## config.mk

```make
export PLATFORM = ihp-sg13g2
export DESIGN_NAME = regfile_writeback_ctrl
export DESIGN_NICKNAME = d
export VERILOG_FILES = /design/src/rtl/regfile_wb_pkg.sv /design/src/rtl/wb_fifo.sv /design/src/rtl/regfile_writeback_ctrl.sv
export SDC_FILE = /design/constraint.sdc
export NUM_CORES = 1
export LEC_CHECK = 0
export BUFFER_PORTS_ARGS = -buffer_cell sg13g2_buf_2
export CAP_MARGIN = 10
export CELL_PAD_IN_SITES_DETAIL_PLACEMENT = 1
export CELL_PAD_IN_SITES_GLOBAL_PLACEMENT = 2
export CORE_MARGIN = 20
export CORE_UTILIZATION = 39
export DETAILED_ROUTE_END_ITERATION = 10
export GPL_ROUTABILITY_DRIVEN = 0
export HOLD_SLACK_MARGIN = 0.06
export PLACE_DENSITY = 0.92
export RECOVER_POWER = 50
export SYNTH_ARGS = -nofsm -noshare
export SYNTH_HDL_FRONTEND = slang
export SYNTH_SLANG_ARGS = --single-unit
```

## constraint.sdc

```tcl
create_clock -name clk -period 1.55 [get_ports clk]
set_input_delay 0.31 -clock clk [delete_from_list [all_inputs] [get_ports clk]]
set_output_delay 0.31 -clock clk [all_outputs]
set_load 0.05 [all_outputs]
```

## src/rtl/regfile_wb_pkg.sv

```systemverilog
// ---------------------------------------------------------------------------
// regfile_wb_pkg
// Shared definitions for the register-file writeback controller:
//   - default data / address widths and queue depth
//   - source encoding used to remember which path won the last enqueue
// ---------------------------------------------------------------------------
package regfile_wb_pkg;

  localparam int DATA_W_DEFAULT = 16;
  localparam int ADDR_W_DEFAULT = 4;
  localparam int DEPTH_DEFAULT  = 4;

  typedef enum logic {
    SRC_ALU = 1'b0,
    SRC_LD  = 1'b1
  } src_e;

endpackage

```

## src/rtl/wb_fifo.sv

```systemverilog
// ---------------------------------------------------------------------------
// wb_fifo
// In-order writeback queue: storage, head/tail pointers and occupancy.
// Every entry and its valid bit are exported so the parent can search the
// queue for pending writes to a register.
// Ports:
//   clk, rst            clock, asynchronous active-low reset
//   push, push_rd/data  enqueue one {rd, data} entry (caller guarantees !full)
//   pop                 drop the head entry (caller guarantees !empty)
//   ent_rd/ent_data     all storage slots, indexed by physical slot
//   ent_valid           slot currently holds a queued write
//   head_ptr            physical slot of the oldest entry
//   count               occupancy, 0..DEPTH
// ---------------------------------------------------------------------------
module wb_fifo
  import regfile_wb_pkg::*;
#(
  parameter int DATA_W = DATA_W_DEFAULT,
  parameter int ADDR_W = ADDR_W_DEFAULT,
  parameter int DEPTH  = DEPTH_DEFAULT
) (
  input  logic                              clk,
  input  logic                              rst,
  input  logic                              push,
  input  logic [ADDR_W-1:0]                 push_rd,
  input  logic [DATA_W-1:0]                 push_data,
  input  logic                              pop,
  output logic [DEPTH-1:0][ADDR_W-1:0]      ent_rd,
  output logic [DEPTH-1:0][DATA_W-1:0]      ent_data,
  output logic [DEPTH-1:0]                  ent_valid,
  output logic [$clog2(DEPTH)-1:0]          head_ptr,
  output logic [$clog2(DEPTH):0]            count
);

  localparam int PTR_W = $clog2(DEPTH);
  localparam int CNT_W = PTR_W + 1;

  logic [DEPTH-1:0][ADDR_W-1:0] rd_q, rd_d;
  logic [DEPTH-1:0][DATA_W-1:0] data_q, data_d;
  logic [PTR_W-1:0]             wr_ptr_q, wr_ptr_d;
  logic [PTR_W-1:0]             rd_ptr_q, rd_ptr_d;
  logic [CNT_W-1:0]             count_q, count_d;

  // Next-state for storage, pointers and occupancy.
  always_comb begin
    rd_d     = rd_q;
    data_d   = data_q;
    wr_ptr_d = wr_ptr_q;
    rd_ptr_d = rd_ptr_q;
    count_d  = count_q;
    if (push) begin
      rd_d[wr_ptr_q]   = push_rd;
      data_d[wr_ptr_q] = push_data;
      wr_ptr_d         = wr_ptr_q + {{(PTR_W-1){1'b0}}, 1'b1};
    end else begin
      wr_ptr_d = wr_ptr_q;
    end
    if (pop) begin
      rd_ptr_d = rd_ptr_q + {{(PTR_W-1){1'b0}}, 1'b1};
    end else begin
      rd_ptr_d = rd_ptr_q;
    end
    // Pointers wrap on their own; count alone tells full from empty.
    case ({push, pop})
      2'b10:   count_d = count_q + {{(CNT_W-1){1'b0}}, 1'b1};
      2'b01:   count_d = count_q - {{(CNT_W-1){1'b0}}, 1'b1};
      default: count_d = count_q;
    endcase
  end

  // State registers; reset empties the queue and clears storage.
  always_ff @(posedge clk or negedge rst) begin
    if (!rst) begin
      rd_q     <= '0;
      data_q   <= '0;
      wr_ptr_q <= '0;
      rd_ptr_q <= '0;
      count_q  <= '0;
    end else begin
      rd_q     <= rd_d;
      data_q   <= data_d;
      wr_ptr_q <= wr_ptr_d;
      rd_ptr_q <= rd_ptr_d;
      count_q  <= count_d;
    end
  end

  // A slot is live when its distance from the head is below the occupancy.
  always_comb begin
    ent_valid = '0;
    for (int i = 0; i < DEPTH; i++) begin
      ent_valid[i] = ({1'b0, PTR_W'(i) - rd_ptr_q} < count_q);
    end
  end

  assign ent_rd   = rd_q;
  assign ent_data = data_q;
  assign head_ptr = rd_ptr_q;
  assign count    = count_q;

endmodule

```

## src/rtl/regfile_writeback_ctrl.sv

```systemverilog
// ---------------------------------------------------------------------------
// regfile_writeback_ctrl
// Write-side initiator for the register file. Arbitrates ALU and load
// writebacks into an in-order queue, drains one write per clock to the
// register file, and resolves the two read-port operands against writes
// still sitting in the queue.
// Optional feature macro: REGFILE_WB_BYPASS_EN
//   defined   - op1/op2 forwarded from the youngest matching queued write,
//               hazard1/hazard2 tied low
//   undefined - op1/op2 straight from the register file, hazardN flags a
//               pending write to rd_addrN so the pipeline can stall
// Ports:
//   clk, rst                        clock, asynchronous active-low reset
//   alu_valid/ready, alu_rd/data    ALU writeback handshake and payload
//   ld_valid/ready, ld_rd/data      load writeback handshake and payload
//   wb_rd, wb_data, wb_wr           register file write port (head of queue)
//   rd_addr1/2, rf_data1/2          register file read addresses and data
//   op1, op2                        resolved operands
//   hazard1, hazard2                pending-write flags (no-bypass build)
//   q_count                         queue occupancy
// ---------------------------------------------------------------------------
module regfile_writeback_ctrl
  import regfile_wb_pkg::*;
#(
  parameter int DATA_W = DATA_W_DEFAULT,
  parameter int ADDR_W = ADDR_W_DEFAULT,
  parameter int DEPTH  = DEPTH_DEFAULT
) (
  input  logic                     clk,
  input  logic                     rst,
  input  logic                     alu_valid,
  output logic                     alu_ready,
  input  logic [ADDR_W-1:0]        alu_rd,
  input  logic [DATA_W-1:0]        alu_data,
  input  logic                     ld_valid,
  output logic                     ld_ready,
  input  logic [ADDR_W-1:0]        ld_rd,
  input  logic [DATA_W-1:0]        ld_data,
  output logic [ADDR_W-1:0]        wb_rd,
  output logic [DATA_W-1:0]        wb_data,
  output logic                     wb_wr,
  input  logic [ADDR_W-1:0]        rd_addr1,
  input  logic [ADDR_W-1:0]        rd_addr2,
  input  logic [DATA_W-1:0]        rf_data1,
  input  logic [DATA_W-1:0]        rf_data2,
  output logic [DATA_W-1:0]        op1,
  output logic [DATA_W-1:0]        op2,
  output logic                     hazard1,
  output logic                     hazard2,
  output logic [$clog2(DEPTH):0]   q_count
);

  localparam int PTR_W = $clog2(DEPTH);
  localparam int CNT_W = PTR_W + 1;

  src_e                         last_grant_q, last_grant_d;
  logic                         full_s;
  logic                         alu_gnt_s, ld_gnt_s;
  logic                         alu_fire_s, ld_fire_s;
  logic                         push_s, pop_s;
  logic [ADDR_W-1:0]            push_rd_s;
  logic [DATA_W-1:0]            push_data_s;
  logic [DEPTH-1:0][ADDR_W-1:0] ent_rd_s;
  logic [DEPTH-1:0][DATA_W-1:0] ent_data_s;
  logic [DEPTH-1:0]             ent_valid_s;
  logic [PTR_W-1:0]             head_ptr_s;
  logic                         hit1_s, hit2_s;
`ifdef REGFILE_WB_BYPASS_EN
  logic [DATA_W-1:0]            fwd1_s, fwd2_s;
`endif

  assign full_s = (q_count == CNT_W'(DEPTH));

  // Grant: a lone valid source wins; on a tie the source that did not win
  // last time wins. With nobody valid both report ready.
  always_comb begin
    if (alu_valid && ld_valid) begin
      alu_gnt_s = (last_grant_q == SRC_LD);
      ld_gnt_s  = (last_grant_q == SRC_ALU);
    end else begin
      alu_gnt_s = !ld_valid;
      ld_gnt_s  = !alu_valid;
    end
  end

  // Ready looks only at registered occupancy, never at this cycle's pop.
  assign alu_ready  = !full_s && alu_gnt_s;
  assign ld_ready   = !full_s && ld_gnt_s;
  assign alu_fire_s = alu_valid && alu_ready;
  assign ld_fire_s  = ld_valid && ld_ready;
  assign push_s     = alu_fire_s || ld_fire_s;

  // Enqueue payload mux and last-grant tracking.
  always_comb begin
    if (ld_fire_s) begin
      push_rd_s    = ld_rd;
      push_data_s  = ld_data;
      last_grant_d = SRC_LD;
    end else if (alu_fire_s) begin
      push_rd_s    = alu_rd;
      push_data_s  = alu_data;
      last_grant_d = SRC_ALU;
    end else begin
      push_rd_s    = alu_rd;
      push_data_s  = alu_data;
      last_grant_d = last_grant_q;
    end
  end

  // Last-grant register; load wins the first tie after reset.
  always_ff @(posedge clk or negedge rst) begin
    if (!rst) begin
      last_grant_q <= SRC_ALU;
    end else begin
      last_grant_q <= last_grant_d;
    end
  end

  // The register file always accepts, so the head pops whenever it is shown.
  assign pop_s = wb_wr;

  wb_fifo #(
    .DATA_W (DATA_W),
    .ADDR_W (ADDR_W),
    .DEPTH  (DEPTH)
  ) u_fifo (
    .clk       (clk),
    .rst       (rst),
    .push      (push_s),
    .push_rd   (push_rd_s),
    .push_data (push_data_s),
    .pop       (pop_s),
    .ent_rd    (ent_rd_s),
    .ent_data  (ent_data_s),
    .ent_valid (ent_valid_s),
    .head_ptr  (head_ptr_s),
    .count     (q_count)
  );

  assign wb_wr   = (q_count != {CNT_W{1'b0}});
  assign wb_rd   = ent_rd_s[head_ptr_s];
  assign wb_data = ent_data_s[head_ptr_s];

  // Queue search, oldest to youngest, so a later match overrides an earlier
  // one. The head is included: it is still being written this cycle.
  always_comb begin
    logic [PTR_W-1:0] idx;
    idx    = '0;
    hit1_s = 1'b0;
    hit2_s = 1'b0;
`ifdef REGFILE_WB_BYPASS_EN
    fwd1_s = '0;
    fwd2_s = '0;
`endif
    for (int k = 0; k < DEPTH; k++) begin
      idx = head_ptr_s + PTR_W'(k);
      if (ent_valid_s[idx] && (ent_rd_s[idx] == rd_addr1)) begin
        hit1_s = 1'b1;
`ifdef REGFILE_WB_BYPASS_EN
        fwd1_s = ent_data_s[idx];
`endif
      end else begin
        hit1_s = hit1_s;
      end
      if (ent_valid_s[idx] && (ent_rd_s[idx] == rd_addr2)) begin
        hit2_s = 1'b1;
`ifdef REGFILE_WB_BYPASS_EN
        fwd2_s = ent_data_s[idx];
`endif
      end else begin
        hit2_s = hit2_s;
      end
    end
  end

`ifdef REGFILE_WB_BYPASS_EN
  assign op1     = hit1_s ? fwd1_s : rf_data1;
  assign op2     = hit2_s ? fwd2_s : rf_data2;
  assign hazard1 = 1'b0;
  assign hazard2 = 1'b0;
`else
  assign op1     = rf_data1;
  assign op2     = rf_data2;
  assign hazard1 = hit1_s;
  assign hazard2 = hit2_s;
`endif

endmodule

```

* Yosys cells after proc, flatten, opt, wreduce, memory -nomap -nowiden
Cells that the tools add are included.
Widths: inputs -> output; s select.
** Word-level totals
- Input port bits :: 84
- Output and inout bits :: 60
- Register bits :: 88
** Operators by class
- Muxes and demuxes :: 39
- $add $sub $neg :: 10
- Bitwise gates (word level) :: 1
- Order comparisons :: 10
- Equality and inequality tests :: 11
- Reduce and logical (&&, ||, !) cells :: 21
** Operators by type and width (number)
- $bwmux 64 :: 1
- $mux 16 :: 3
- $bmux 16 s2 :: 1
- $bmux 4 s2 :: 4
- $demux 16 s2 :: 1
- $eq 4x4->1 :: 8
- $mux 4 :: 6
- $bwmux 16 :: 1
- $mux 1 :: 16
- $lt 2x3->1 const B :: 5
- $logic_and 1x1->1 :: 14
- $lt 2x3->1 :: 4
- $bmux 1 s2 :: 4
- $demux 4 s2 :: 1
- $pmux 3 s2 :: 1
- $add 2x1->2 const B :: 2
- $add 2x2->2 const B :: 2
- $reduce_bool 2->1 :: 2
- $sub 1x2->2 const A :: 2
- $sub 2x2->2 const A :: 2
- $add 3x1->3 const B :: 1
- $eq 3x3->1 const B :: 1
- $logic_not 1->1 :: 3
- $reduce_bool 3->1 :: 1
- other kinds (6) :: 6

* Logic depth before layout (Yosys ltp)
Gate-level depths: netlist (run 1).
- Word-level depth :: 9
- Gate-level depth with buffers :: 8

* Hierarchy
From an unflattened synthesis (run 1), not the netlist that was laid out.
** Second synthesis, totals
- Cell total of the unflattened synthesis :: 381
- Area total of the unflattened synthesis :: 9264.2 µm²
** By module, submodules not included
- wb_fifo :: instances 1, area an instance 6285.0 µm², seq. area each 4262.0 µm², cells an instance 215
- regfile_writeback_ctrl :: instances 1, area an instance 2979.2 µm², seq. area each 49.0 µm², cells an instance 166

* Least setup slack after synthesis (run 1)
No wires, ideal clock.
- Path type :: flip-flop to output port
- From :: register u_fifo.rd_ptr_q[0], in the netlist u_fifo.head_ptr[0]
- To :: output hazard1
- Data required time :: 1.240 ns
- Path slack :: -0.174 ns
- Arrival time :: 1.414 ns
- Path buffers :: 2
- Stages on the path, launching flop included :: 7
- Path through :: dfrbpq_1 -> buf_16 -> buf_16 -> mux4_1 -> xnor2_1 -> nand3_1 -> nand4_1
** Between the ends
- Elaborated cells on any way between the ends :: 39
- Those cells by class :: 7 x add/sub; 4 x order compare; 4 x eq/ne; 20 x mux; 4 x reduce/logical
** RTL lines
- start: declaration :: line wb_fifo.sv:41 : logic [PTR_W-1:0] rd_ptr_q, rd_ptr_d;
- start signal: assignment :: line wb_fifo.sv:83 : rd_ptr_q <= rd_ptr_d;
- $bmux 4 s2
- $mux 4
- net wb_rd[1] :: line regfile_writeback_ctrl.sv:39 : output logic [ADDR_W-1:0] wb_rd,
- $eq 4x4->1 :: line regfile_writeback_ctrl.sv:157 : if (ent_valid_s[idx] && (ent_rd_s[idx] == rd_addr1)) begin
- $logic_and 1x1->1 :: line regfile_writeback_ctrl.sv:157
- $mux 1 (4 in a row) :: line regfile_writeback_ctrl.sv:157
- end: declaration :: line regfile_writeback_ctrl.sv:48 : output logic hazard1,
The timed path passes the listed nets, and every way through them passes these cells. The select of a mux whose other input is x is not followed.

* Worst setup path after layout (run 1)
- From :: register u_fifo.rd_ptr_q[0], in the netlist u_fifo.head_ptr[0]
- To :: output hazard1
** Between the ends
- Word-level cells in the longest chain between the ends :: 9
- Elaborated cells on any way between the ends :: 39
- Those cells by class :: 7 x add/sub; 4 x order compare; 4 x eq/ne; 20 x mux; 4 x reduce/logical
** Ends and longest elaborated chain
- $sub 1x2->2 or $sub 2x2->2 (tied branches) :: line wb_fifo.sv:92 : ent_valid[i] = ({1'b0, PTR_W'(i) - rd_ptr_q} < count_q);
- $lt 2x3->1 :: line wb_fifo.sv:92
- $bmux 1 s2 :: line regfile_writeback_ctrl.sv:157
- $mux 1 (implied by the code) :: line regfile_writeback_ctrl.sv:157
- $logic_and 1x1->1 :: line regfile_writeback_ctrl.sv:157
- $mux 1 (3 in a row) :: line regfile_writeback_ctrl.sv:157
- $mux 1 * :: line regfile_writeback_ctrl.sv:157
Every way passes the cells marked *; elsewhere a longest branch is shown, timed or not. The select of a mux whose other input is x is not followed.

==> results by group, run 1 <==
Floorplanning
  – Die Wd: roughly 190 µm
  – I/O pin total: between 100 and 150
  – Tap Cells: 0
  – Die height: 192 µm
  – CORE AREA: 0.0224 mm²
  – DIE AREA: between 0.03 and 0.04 mm²
  – # rows: 39
  – Initial Util: about two fifths

Route
  – Via/cell ratio: 6.57
  – Wire length on Metal2: 9620 µm
  – Routed wl Metal4: 173 µm
  – DR vias: 3103
  – WL final: roughly 17000 µm
  – Detail Route Antenna Nets: 0
  – # DRC: 0
  – DR pass1 iterations: 4
  – DR iter-0 viols: approximately 100
  – Routed wl Metal3: 7180 µm
  – Wire per inst: ~36 µm

Finish
  – Area grow syn2layout: 18.3%
  – Final Core Density: 47.8%
  – Commonest non-fill, non-tap cells in the layout: 100 x mux2_1, 86 x dfrbpq_1, 68 x buf_2, 39 x buf_1, 32 x mux4_1
  – Design Area, Final: 0.0107 mm²
  – # diodes: 0
  – Share of cells above drive strength 1: about 28%
  – NumNets Final: 543
  – Commonest non-fill, non-tap cell in the layout: mux2_1

Clock tree
  – Clock Latency Late Sink: 0.30 ns
  – CTS tree: built
  – CTS Root Cell: buf_8
  – Total CTS buffers: 17
  – CTS clock-pin slew for the worst setup and hold paths: 0.03 ns
  – CTS sink count: between 80 and 90
  – Htree depth: 4
  – CTS max path bufs: 2

Outcome
  – Failing checks: fanout limit, setup timing
  – Status: finished with violations

Worst setup path
  – Reg2reg end: u_fifo.ent_data[33]
  – Critical Path AT: 1.44 ns
  – Slowest Stage Delay on Critical Path: about 0.22 ns
  – Worst R2R Setup Slack: 0.17 ns
  – Worst R2R Start: u_fifo.count[0]
  – Required @ worst endpoint: 1.24 ns
  – Critical path endpoint category: primary output
  – CP Cell Sequence: buf_8, buf_1, mux4_1, xor2_1, nor3_1, nand3_1, nand4_1, buf_4
  – CP max FO: 6
  – Worst Setup Start Kind: flop
  – R2R cell count: 7
  – Crit Path Category: reg2out
  – Slowest stage cell, crit path: dfrbpq_2

Pwr
  – Maximum vdd drop: a little over 8000 µV
  – NetSw: 3.79 mW
  – Internal power: between 9 and 10 mW
  – Combinational power share: 43.0%
  – Flop pwr share: 39.2%
  – Pwr dens: 1220 mW/mm²
  – Net Sw Frac: ~29%
  – Clk pwr share: 17.8%
  – Pleak: roughly 780 nW

Place
  – Area after DPL: 0.00952 mm²
  – Input/output buffers: 79
  – Hpwl dp: 13100 µm

STA
  – Final Max Tran Viols: 0
  – Final WS setup: -0.196 ns
  – Max-fanout violation count: 1
  – Hold Vio Cnt, Final: 0
  – Max Clk Rate: 0.573 GHz
  – Relative slew slack: 90.8%
  – Final period util: 113%
  – RSZ-0062 raised after global routing: yes
  – Worst Max-Slew Pin Slew: 0.230 ns
  – Fin crit period: ~1.7 ns
  – Setup_tns: -0.379 ns
  – # setup viols final: 2
  – Max Clock Skew: roughly 0.0083 ns
  – Hold_ws: 0.316 ns

Logic synthesis
  – Top cells by area, synth: dfrbpq_1 48%, mux2_1 20%, mux4_1 14%, xor2_1 3.1%, xnor2_1 2.7%
  – Syn Nets: about 440
  – Avg Inst Size Synth: around 25 µm²
  – Ys Warns: 1
  – Synth area leader: dfrbpq_1
  – Netlist cell types: 28
  – Synthesized instance count: 357
  – Synth top area share: 47.7%
  – Synth Cell Area: ~0.009 mm²
  – Number of synthesized register bits: 88
  – Primary FF master, synth: dfrbpq_1
  – Sequential fraction of the synthesis area: 47.7%

Global routing
  – Vias in the first global route: 3604
  – Total grt overflow: 0
  – Initial antenna violation count: 0
  – Pin count of the biggest net entering global routing: 17
  – Gr usage total: 6.33%
  – First-pass GRT wire length: ~26000 µm

Worst hold path
  – Hold EP: u_fifo.ent_data[8]
  – Hold Path Origin: u_fifo.ent_data[8]
  – HP Class: reg2reg
  – Hold path depth: 1

Flow run
  – Max cap viols: 0
[stage by stage]
stage / setup slack, ns / power [mW] / instances
after global placement: 0.0655 / 10.1 / 430
after detailed placement: 0.0243 / 10.3 / 430
after CTS: -0.200 / 12.9 / 469
after global routing: -0.289 / 13.7 / 472
after floorplan: -0.143 / 9.28 / 357
final: -0.196 / 13.1 / 472
[power groups by stage]
stage | registers, mW | clock network (mW) | logic (mW)
6_report | 5.13 | 2.33 | 5.62
2_1_floorplan | 4.95 | 0 | 4.33
3_5_place_dp | 5.15 | 0 | 5.12
4_1_cts | 5.14 | 2.36 | 5.39
5_1_grt | 5.25 | 2.45 | 5.97
3_3_place_gp | 5.08 | 0 | 5.03
[flip-flops by register name, summed over array words and instances (netlist names)]
register / flops
u_fifo.head_ptr: 2
u_fifo.wr_ptr_q: 2
u_fifo.ent_data: 64
u_fifo.count: 3
u_fifo.ent_rd: 16
last_grant_q: 1
[worst max-delay path: cells and delay by family, from the launching register on]
kind / cells / cell delay [ns]
muxes: 1 / 0.17
xor gates and xnor gates: 1 / 0.12
buffers and inverters: 3 / 0.35
DFF: 1 / 0.22
and+or+nand+nor: 3 / 0.30
[cell type report]
type,count,area [µm²]
flip-flops and latches,88,4310
clock buffers,24,800
inverters,4,21.8
multi-input cells,212,4000
repair buffers,136,1500
clock inverters,8,43.5
fillers,1364,11700
[worst max-delay path by stage]
stage	startpoint	endpoint	cells past startpoint
detailed placement	u_fifo.head_ptr[0]	hazard2	7
CTS	u_fifo.head_ptr[0]	hazard2	7
floorplan	u_fifo.head_ptr[0]	hazard1	6
finish	u_fifo.head_ptr[0]	hazard1	8
global placement	u_fifo.head_ptr[0]	hazard2	7
global route	u_fifo.head_ptr[0]	hazard1	7
[synth_stat cells, types with 5 or more instances]
| master | number |
|---|---|
| mux2_1 | 100 |
| dfrbpq_1 | 88 |
| xnor2_1 | 17 |
| mux4_1 | 32 |
| nand3_1 | 7 |
| buf_1 | 32 |
| buf_8 | 9 |
| nor3_1 | 8 |
| xor2_1 | 19 |
| buf_4 | 5 |
[what timing repair did]
action                                  4_1_cts  5_1_grt
endpoints found under the setup margin       18       16
hold buffers                                  0        0
hold endpoints to repair                      0        0
setup buffers                                 7        4
gates resized for setup                      25       18
pin swaps                                     3        7
[per-layer routing]
metal	part of all wire, %	track usage (%)
Metal3	42	9.69
Metal5	0	0
Metal4	1.0	0.280
Metal2	57	16.1
[cells by family after synthesis]
group	synth area share, %
and+or+nand+nor	3.74
xor gates and xnor gates	5.79
AOI/OAI and AO/OA	0.864
muxes	33.6
buffers and inverters	8.28
DFF	47.7
(Power assumes the default switching activity.)
==> run 2, diff against run 1 <==
--- a/config.mk
+++ b/config.mk
@@ -14,7 +14,7 @@
 export DETAILED_ROUTE_END_ITERATION = 10
 export GPL_ROUTABILITY_DRIVEN = 0
 export HOLD_SLACK_MARGIN = 0.06
-export PLACE_DENSITY = 0.92
+export PLACE_DENSITY_LB_ADDON = 0.1
 export RECOVER_POWER = 50
 export SYNTH_ARGS = -nofsm -noshare
 export SYNTH_HDL_FRONTEND = slang
==> run 2 against run 1 <==
  * The flow still finishes with violations (fanout limit, setup timing)
  * Clock skew decreased by 0.0014 ns
  * Non-clock buffer count increased by 6
  * Clock-buffer cell count shrank 7
  * Sequential cell count unchanged
  * Fmax fell by 0.61%
  * Sequential share of layout area rose by 0.41 points
  * Critical endpoint is now hazard2
  * Utilization is 0.48 points lower
  * Routed wire length shrank 1.2%
  * First-iteration DRC count increased by 9.8%
  * Critical path type unchanged
  * Setup slack lost 0.011 ns
==> results by group, run 2 (same netlist as run 1, synthesis figures left out) <==
Outcome
  – Status: finished with violations
  – Failing checks: fanout limit, setup timing

STA
  – RSZ-0062 raised after global routing: yes
  – Final WS setup: -0.207 ns (-0.0107 ns)
  – Max-fanout violation count: 1 (unchanged)
  – # setup viols final: 2 (unchanged)
  – Fin crit period: 1.76 ns (+0.0107 ns)
  – Max Clk Rate: 0.569 GHz (-0.61%)
  – Relative slew slack: 86.8% (-4.0 points)
  – Final period util: 113% (+0.69 points)
  – Hold_ws: 0.318 ns (+0.00144 ns)
  – Worst Max-Slew Pin Slew: 0.331 ns (+0.101 ns)
  – Max Clock Skew: 0.00695 ns (-0.00137 ns)
  – Final Max Tran Viols: 0 (unchanged)
  – Hold Vio Cnt, Final: 0 (unchanged)

Floorplanning
  – Die height: 192 µm (unchanged)
  – Die Wd: 192 µm (unchanged)
  – Tap Cells: 0 (unchanged)
  – CORE AREA: 0.0224 mm² (unchanged)
  – DIE AREA: 0.0369 mm² (unchanged)
  – Initial Util: 40.4% (unchanged)
  – # rows: 39 (unchanged)
  – I/O pin total: 144 (unchanged)

Finish
  – Commonest non-fill, non-tap cells in the layout: 100 x mux2_1, 86 x dfrbpq_1, 77 x buf_2, 38 x buf_1, 32 x mux4_1
  – Design Area, Final: 0.0106 mm² (-1.0%)
  – # diodes: 0 (unchanged)
  – NumNets Final: 549 (+1.1%)
  – Share of cells above drive strength 1: 28.2% (+0.060 points)
  – Commonest non-fill, non-tap cell in the layout: mux2_1
  – Final Core Density: 47.3% (-0.48 points)
  – Non-Filler Instances: 471 (-0.21%)
  – Max reg flops: 64 (unchanged)
  – Area grow syn2layout: 17.1%

Worst setup path
  – Worst R2R Start: u_fifo.count[0]
  – Worst Setup Start Kind: flop
  – Critical Path AT: 1.45 ns (about the same)
  – Crit Path Category: reg2out
  – Critical path endpoint category: primary output
  – Worst R2R Setup Slack: 0.14 ns (-0.03 ns)
  – Reg2reg end: u_fifo.ent_data[25]
  – Required @ worst endpoint: 1.24 ns (about the same)
  – R2R cell count: 7 (unchanged)
  – CP max FO: 8 (+2)

Worst hold path
  – Hold EP: u_fifo.ent_data[5]
  – Hold path depth: 1 (unchanged)
  – Hold Path Origin: u_fifo.ent_data[5]
  – HP Class: reg2reg

Global routing
  – Vias in the first global route: 3535 (-1.9%)
  – First-pass GRT wire length: 25300 µm (-3.2%)
  – Total grt overflow: 0 (unchanged)
  – Gr usage total: 6.19% (-0.14 points)
  – Initial antenna violation count: 0 (unchanged)
  – Pin count of the biggest net entering global routing: 17 (unchanged)

Route
  – Detail Route Antenna Nets: 0 (unchanged)
  – DR pass1 iterations: 3 (-1)
  – Via/cell ratio: 6.37 (-3.1%)
  – DR iter-0 viols: 112 (+9.8%)
  – WL final: 16800 µm (-1.2%)
  – Wire per inst: 35.6 µm (-1.0%)
  – DR vias: 2999 (-3.4%)
  – # DRC: 0 (unchanged)

Clock tree
  – CTS sink count: 88 (unchanged)
  – CTS Root Cell: buf_8
  – CTS max path bufs: 2 (unchanged)
  – # hold bufs at CTS: 0 (unchanged)
  – Total CTS buffers: 17 (unchanged)
  – CTS clock-pin slew for the worst setup and hold paths: 0.03 ns (about the same)
  – Clock Latency Late Sink: 0.29 ns (about the same)
  – CTS tree: built
  – Htree depth: 4 (unchanged)

Place
  – Pre-CTS WS: 0.0307 ns (+0.00644 ns)
  – Placed cell count: 438 (+1.9%)
  – Area after DPL: 0.00953 mm² (+0.13%)
  – Input/output buffers: 79 (unchanged)
  – Hpwl dp: 13200 µm (+0.82%)

Pwr
  – Pleak: 793 nW (+1.4%)
  – Pwr dens: 1210 mW/mm² (-0.88%)
  – Maximum vdd drop: 12900 µV (+60%)

Flow run
  – Max cap viols: 0 (unchanged)
[run 2: per-stage QoR]
stage	total power, mW	setup TNS (ns)
after floorplan	9.28	-0.279
after global placement	10.2	0
after detailed placement	10.3	0
after CTS	12.9	-0.429
after global routing	13.4	-1.35
final	12.8	-0.409
[run 2: worst max-delay path, cell delays in order (launching register included)]
cell and delay [ns]:
dfrbpq_2 0.22, buf_8 0.11, mux4_1 0.28, xor2_1 0.12, nor3_1 0.11, nand3_1 0.11
nand4_1 0.07, buf_4 0.14
[run 2: worst max-delay path by stage]
stage | startpoint | to | slack (ns)
after floorplan | u_fifo.head_ptr[0] | hazard1 | -0.14
after global placement | u_fifo.head_ptr[0] | wb_data[14] | 0.02
after detailed placement | u_fifo.head_ptr[0] | wb_data[6] | 0.03
after CTS | u_fifo.head_ptr[0] | hazard2 | -0.21
after global routing | u_fifo.head_ptr[0] | hazard1 | -0.32
final | u_fifo.head_ptr[0] | hazard2 | -0.21
[run 2: cell type report]
| cell class | count | area, µm² |
|---|---|---|
| fill | 1344 | 11800 |
| timing repair buffer | 142 | 1440 |
| clock buffer | 17 | 749 |
| multi-input combinational | 212 | 4000 |
| sequential | 88 | 4310 |
| clock inverter | 8 | 43.5 |
| inverter | 4 | 21.8 |
[run 2: per-layer routing]
layer / vias up / global-route usage, % / routed length [µm]
Metal1: 1594 / - / -
Metal2: 1371 / 14.7 / 8850
Metal3: 34 / 10.3 / 7770
Metal4: 0 / 0.219 / 139
Metal5: - / 0 / 0
[run 2: what timing repair did]
action,4_1_cts,5_1_grt
gates cloned,0,0
resized for setup,22,11
pin swaps,9,6
endpoints found under the setup margin,16,18
setup buffers,7,2
[run 2: power breakdown]
part           internal, mW  switching, mW
logic                  2.95           2.51
clock network          1.56          0.702
registers              4.61          0.504
==> run 3, diff against run 2 <==
--- a/config.mk
+++ b/config.mk
@@ -16,6 +16,7 @@
 export HOLD_SLACK_MARGIN = 0.06
 export PLACE_DENSITY_LB_ADDON = 0.1
 export RECOVER_POWER = 50
+export SKIP_LAST_GASP = 1
 export SYNTH_ARGS = -nofsm -noshare
 export SYNTH_HDL_FRONTEND = slang
 export SYNTH_SLANG_ARGS = --single-unit
==> run 3 against run 2 <==
  * The run still ends with fanout limit, setup timing unresolved
  * Utilization is essentially flat
  * Register-to-register slack is essentially flat
  * Sequential share of layout area is essentially flat
  * Hold slack is the same
  * Clock-buffer cell count is the same
  * Final area shrank 0.10%
  * Setup slack is essentially flat
  * Routed wire length is essentially flat
  * First-iteration DRC count is the same
  * Via count is the same
  * Sequential power is essentially flat
  * Total power shrank 0.18%
  * Critical path type unchanged
  * Critical endpoint unchanged
==> results by group, run 3 (same netlist as run 1, synthesis figures left out) <==
Worst hold path
  – Hold Path Origin: u_fifo.ent_data[5]
  – Hold EP: u_fifo.ent_data[5]
  – Hold path depth: 1 (unchanged)
  – HP Class: reg2reg

Finish
  – NumNets Final: 549 (unchanged)
  – Area grow syn2layout: 17.0%
  – Commonest non-fill, non-tap cell in the layout: mux2_1
  – Max reg flops: 64 (unchanged)
  – Commonest non-fill, non-tap cells in the layout: 100 x mux2_1, 86 x dfrbpq_1, 79 x buf_2, 38 x buf_1, 32 x mux4_1
  – # diodes: 0 (unchanged)
  – Share of cells above drive strength 1: 28.2% (unchanged)
  – Fillers: 1346 (+0.15%)

Floorplanning
  – I/O pin total: 144 (unchanged)
  – Die Wd: 192 µm (unchanged)
  – Tap Cells: 0 (unchanged)
  – # rows: 39 (unchanged)
  – CORE AREA: 0.0224 mm² (unchanged)
  – DIE AREA: 0.0369 mm² (unchanged)
  – Die height: 192 µm (unchanged)
  – Initial Util: 40.4% (unchanged)

Pwr
  – Clk pwr share: 17.6% (about the same)
  – Internal power: 9.10 mW (-0.24%)
  – Maximum vdd drop: 12900 µV (about the same)
  – Pwr dens: 1210 mW/mm² (about the same)
  – Flop pwr share: 39.9% (about the same)
  – Final Power: 12.8 mW (-0.18%)
  – NetSw: 3.71 mW (about the same)
  – Combinational power share: 42.4% (about the same)
  – Net Sw Frac: 29.0% (+0.037 points)
  – Pleak: 793 nW (about the same)

Clock tree
  – CTS sink count: 88 (unchanged)
  – Total CTS buffers: 17 (unchanged)
  – CTS max path bufs: 2 (unchanged)
  – Clock Latency Late Sink: 0.29 ns (about the same)
  – CTS Root Cell: buf_8
  – CTS tree: built
  – CTS clock-pin slew for the worst setup and hold paths: 0.03 ns (about the same)
  – Htree depth: 4 (unchanged)

Route
  – DR vias: 2999 (unchanged)
  – DR pass1 iterations: 3 (unchanged)
  – WL final: 16800 µm (about the same)
  – DR iter-0 viols: 112 (unchanged)
  – Wire per inst: 35.6 µm (about the same)
  – Via/cell ratio: 6.37 (unchanged)
  – # DRC: 0 (unchanged)
  – Detail Route Antenna Nets: 0 (unchanged)

Worst setup path
  – Slowest stage cell, crit path: mux4_1
  – Critical Path AT: 1.45 ns (about the same)
  – Reg2reg end: u_fifo.ent_data[25]
  – CP max FO: 8 (unchanged)
  – Worst R2R Setup Slack: 0.14 ns (about the same)
  – Required @ worst endpoint: 1.24 ns (about the same)
  – CP Cell Sequence: buf_8, mux4_1, xor2_1, nor3_1, nand3_1, nand4_1, buf_4
  – Slowest Stage Delay on Critical Path: 0.28 ns (about the same)
  – R2R cell count: 7 (unchanged)
  – CP delay by family, top: simple AND/OR/NAND/NOR gates
  – WP buf/inv: 2 (unchanged)
  – Critical path endpoint category: primary output
  – Worst Setup Start Kind: flop
  – Crit Path Category: reg2out
  – Worst R2R Start: u_fifo.count[0]

Flow run
  – Max cap viols: 0 (unchanged)

STA
  – Fin crit period: 1.76 ns (+0.00000200 ns)
  – Final period util: 113% (about the same)
  – Max Clock Skew: 0.00695 ns (unchanged)
  – Final Max Tran Viols: 0 (unchanged)
  – Max-fanout violation count: 1 (unchanged)
  – RSZ-0062 raised after global routing: yes
  – Relative slew slack: 86.8% (unchanged)
  – Max Clk Rate: 0.569 GHz (about the same)
  – Hold Vio Cnt, Final: 0 (unchanged)
  – # setup viols final: 2 (unchanged)
  – Final WS setup: -0.207 ns (-0.00000200 ns)
  – Worst Max-Slew Pin Slew: 0.331 ns (unchanged)

Global routing
  – Gr usage total: 6.19% (unchanged)
  – Vias in the first global route: 3535 (unchanged)
  – Total grt overflow: 0 (unchanged)
  – Initial antenna violation count: 0 (unchanged)
  – Pin count of the biggest net entering global routing: 17 (unchanged)
  – First-pass GRT wire length: 25300 µm (unchanged)

Place
  – Pre-CTS WS: 0.0307 ns (unchanged)
  – Hpwl dp: 13200 µm (unchanged)
  – Input/output buffers: 79 (unchanged)

Outcome
  – Status: finished with violations
  – Failing checks: fanout limit, setup timing
run 3: cell type report:
type,count,area [µm²],area share (%)
Clock buffer,17,749,7.09
Clock inverter,8,43.5,0.412
Inverter,4,21.8,0.206
Multi-Input combinational cell,212,4000,37.9
Sequential cell,88,4310,40.8
Timing Repair Buffer,142,1430,13.5
run 3: power by group through the flow:
stage | clock network, mW | logic, mW | registers [mW]
after floorplan | 0 | 4.33 | 4.95
after global placement | 0 | 5.12 | 5.12
after detailed placement | 0 | 5.16 | 5.15
after CTS | 2.30 | 5.42 | 5.14
after global routing | 2.38 | 5.81 | 5.23
final | 2.26 | 5.43 | 5.12
run 3: repair_timing:
item,CTS,global route
gates resized for setup,22,9
setup buffers,7,2
cloned,0,0
setup endpoints to repair,16,18
hold buffers,0,0
pin swaps,9,6
run 3: per-layer routing:
| metal | part of all wire, % | GRT usage [%] | vias to the layer above | wire, µm |
|---|---|---|---|---|
| Metal5 | 0 | 0 | - | 0 |
| Metal2 | 53 | 14.7 | 1371 | 8850 |
| Metal3 | 46 | 10.3 | 34 | 7770 |
| Metal4 | 0.83 | 0.219 | 0 | 139 |
| Metal1 | - | - | 1594 | - |
run 3: worst max path at each step:
stage | slack, ns | end | from | cells after the start
after floorplan | -0.14 | hazard1 | u_fifo.head_ptr[0] | 6
after global placement | 0.02 | wb_data[14] | u_fifo.head_ptr[0] | 4
after detailed placement | 0.03 | wb_data[6] | u_fifo.head_ptr[0] | 4
after CTS | -0.21 | hazard2 | u_fifo.head_ptr[0] | 7
after global routing | -0.32 | hazard1 | u_fifo.head_ptr[0] | 7
final | -0.21 | hazard2 | u_fifo.head_ptr[0] | 7
run 3: metrics by stage:
step           instances  utilization, %  instance area (µm²)  setup TNS (ns)  hold WS [ns]
5_1_grt              471            47.2                10600           -1.39         0.325
6_report             471            47.2                10600          -0.409         0.318
3_3_place_gp         438            42.6                 9530               0         0.309
4_1_cts              469            47.0                10500          -0.429         0.268
3_5_place_dp         438            42.6                 9530               0         0.311
2_1_floorplan        357               -                 9030          -0.279         0.288
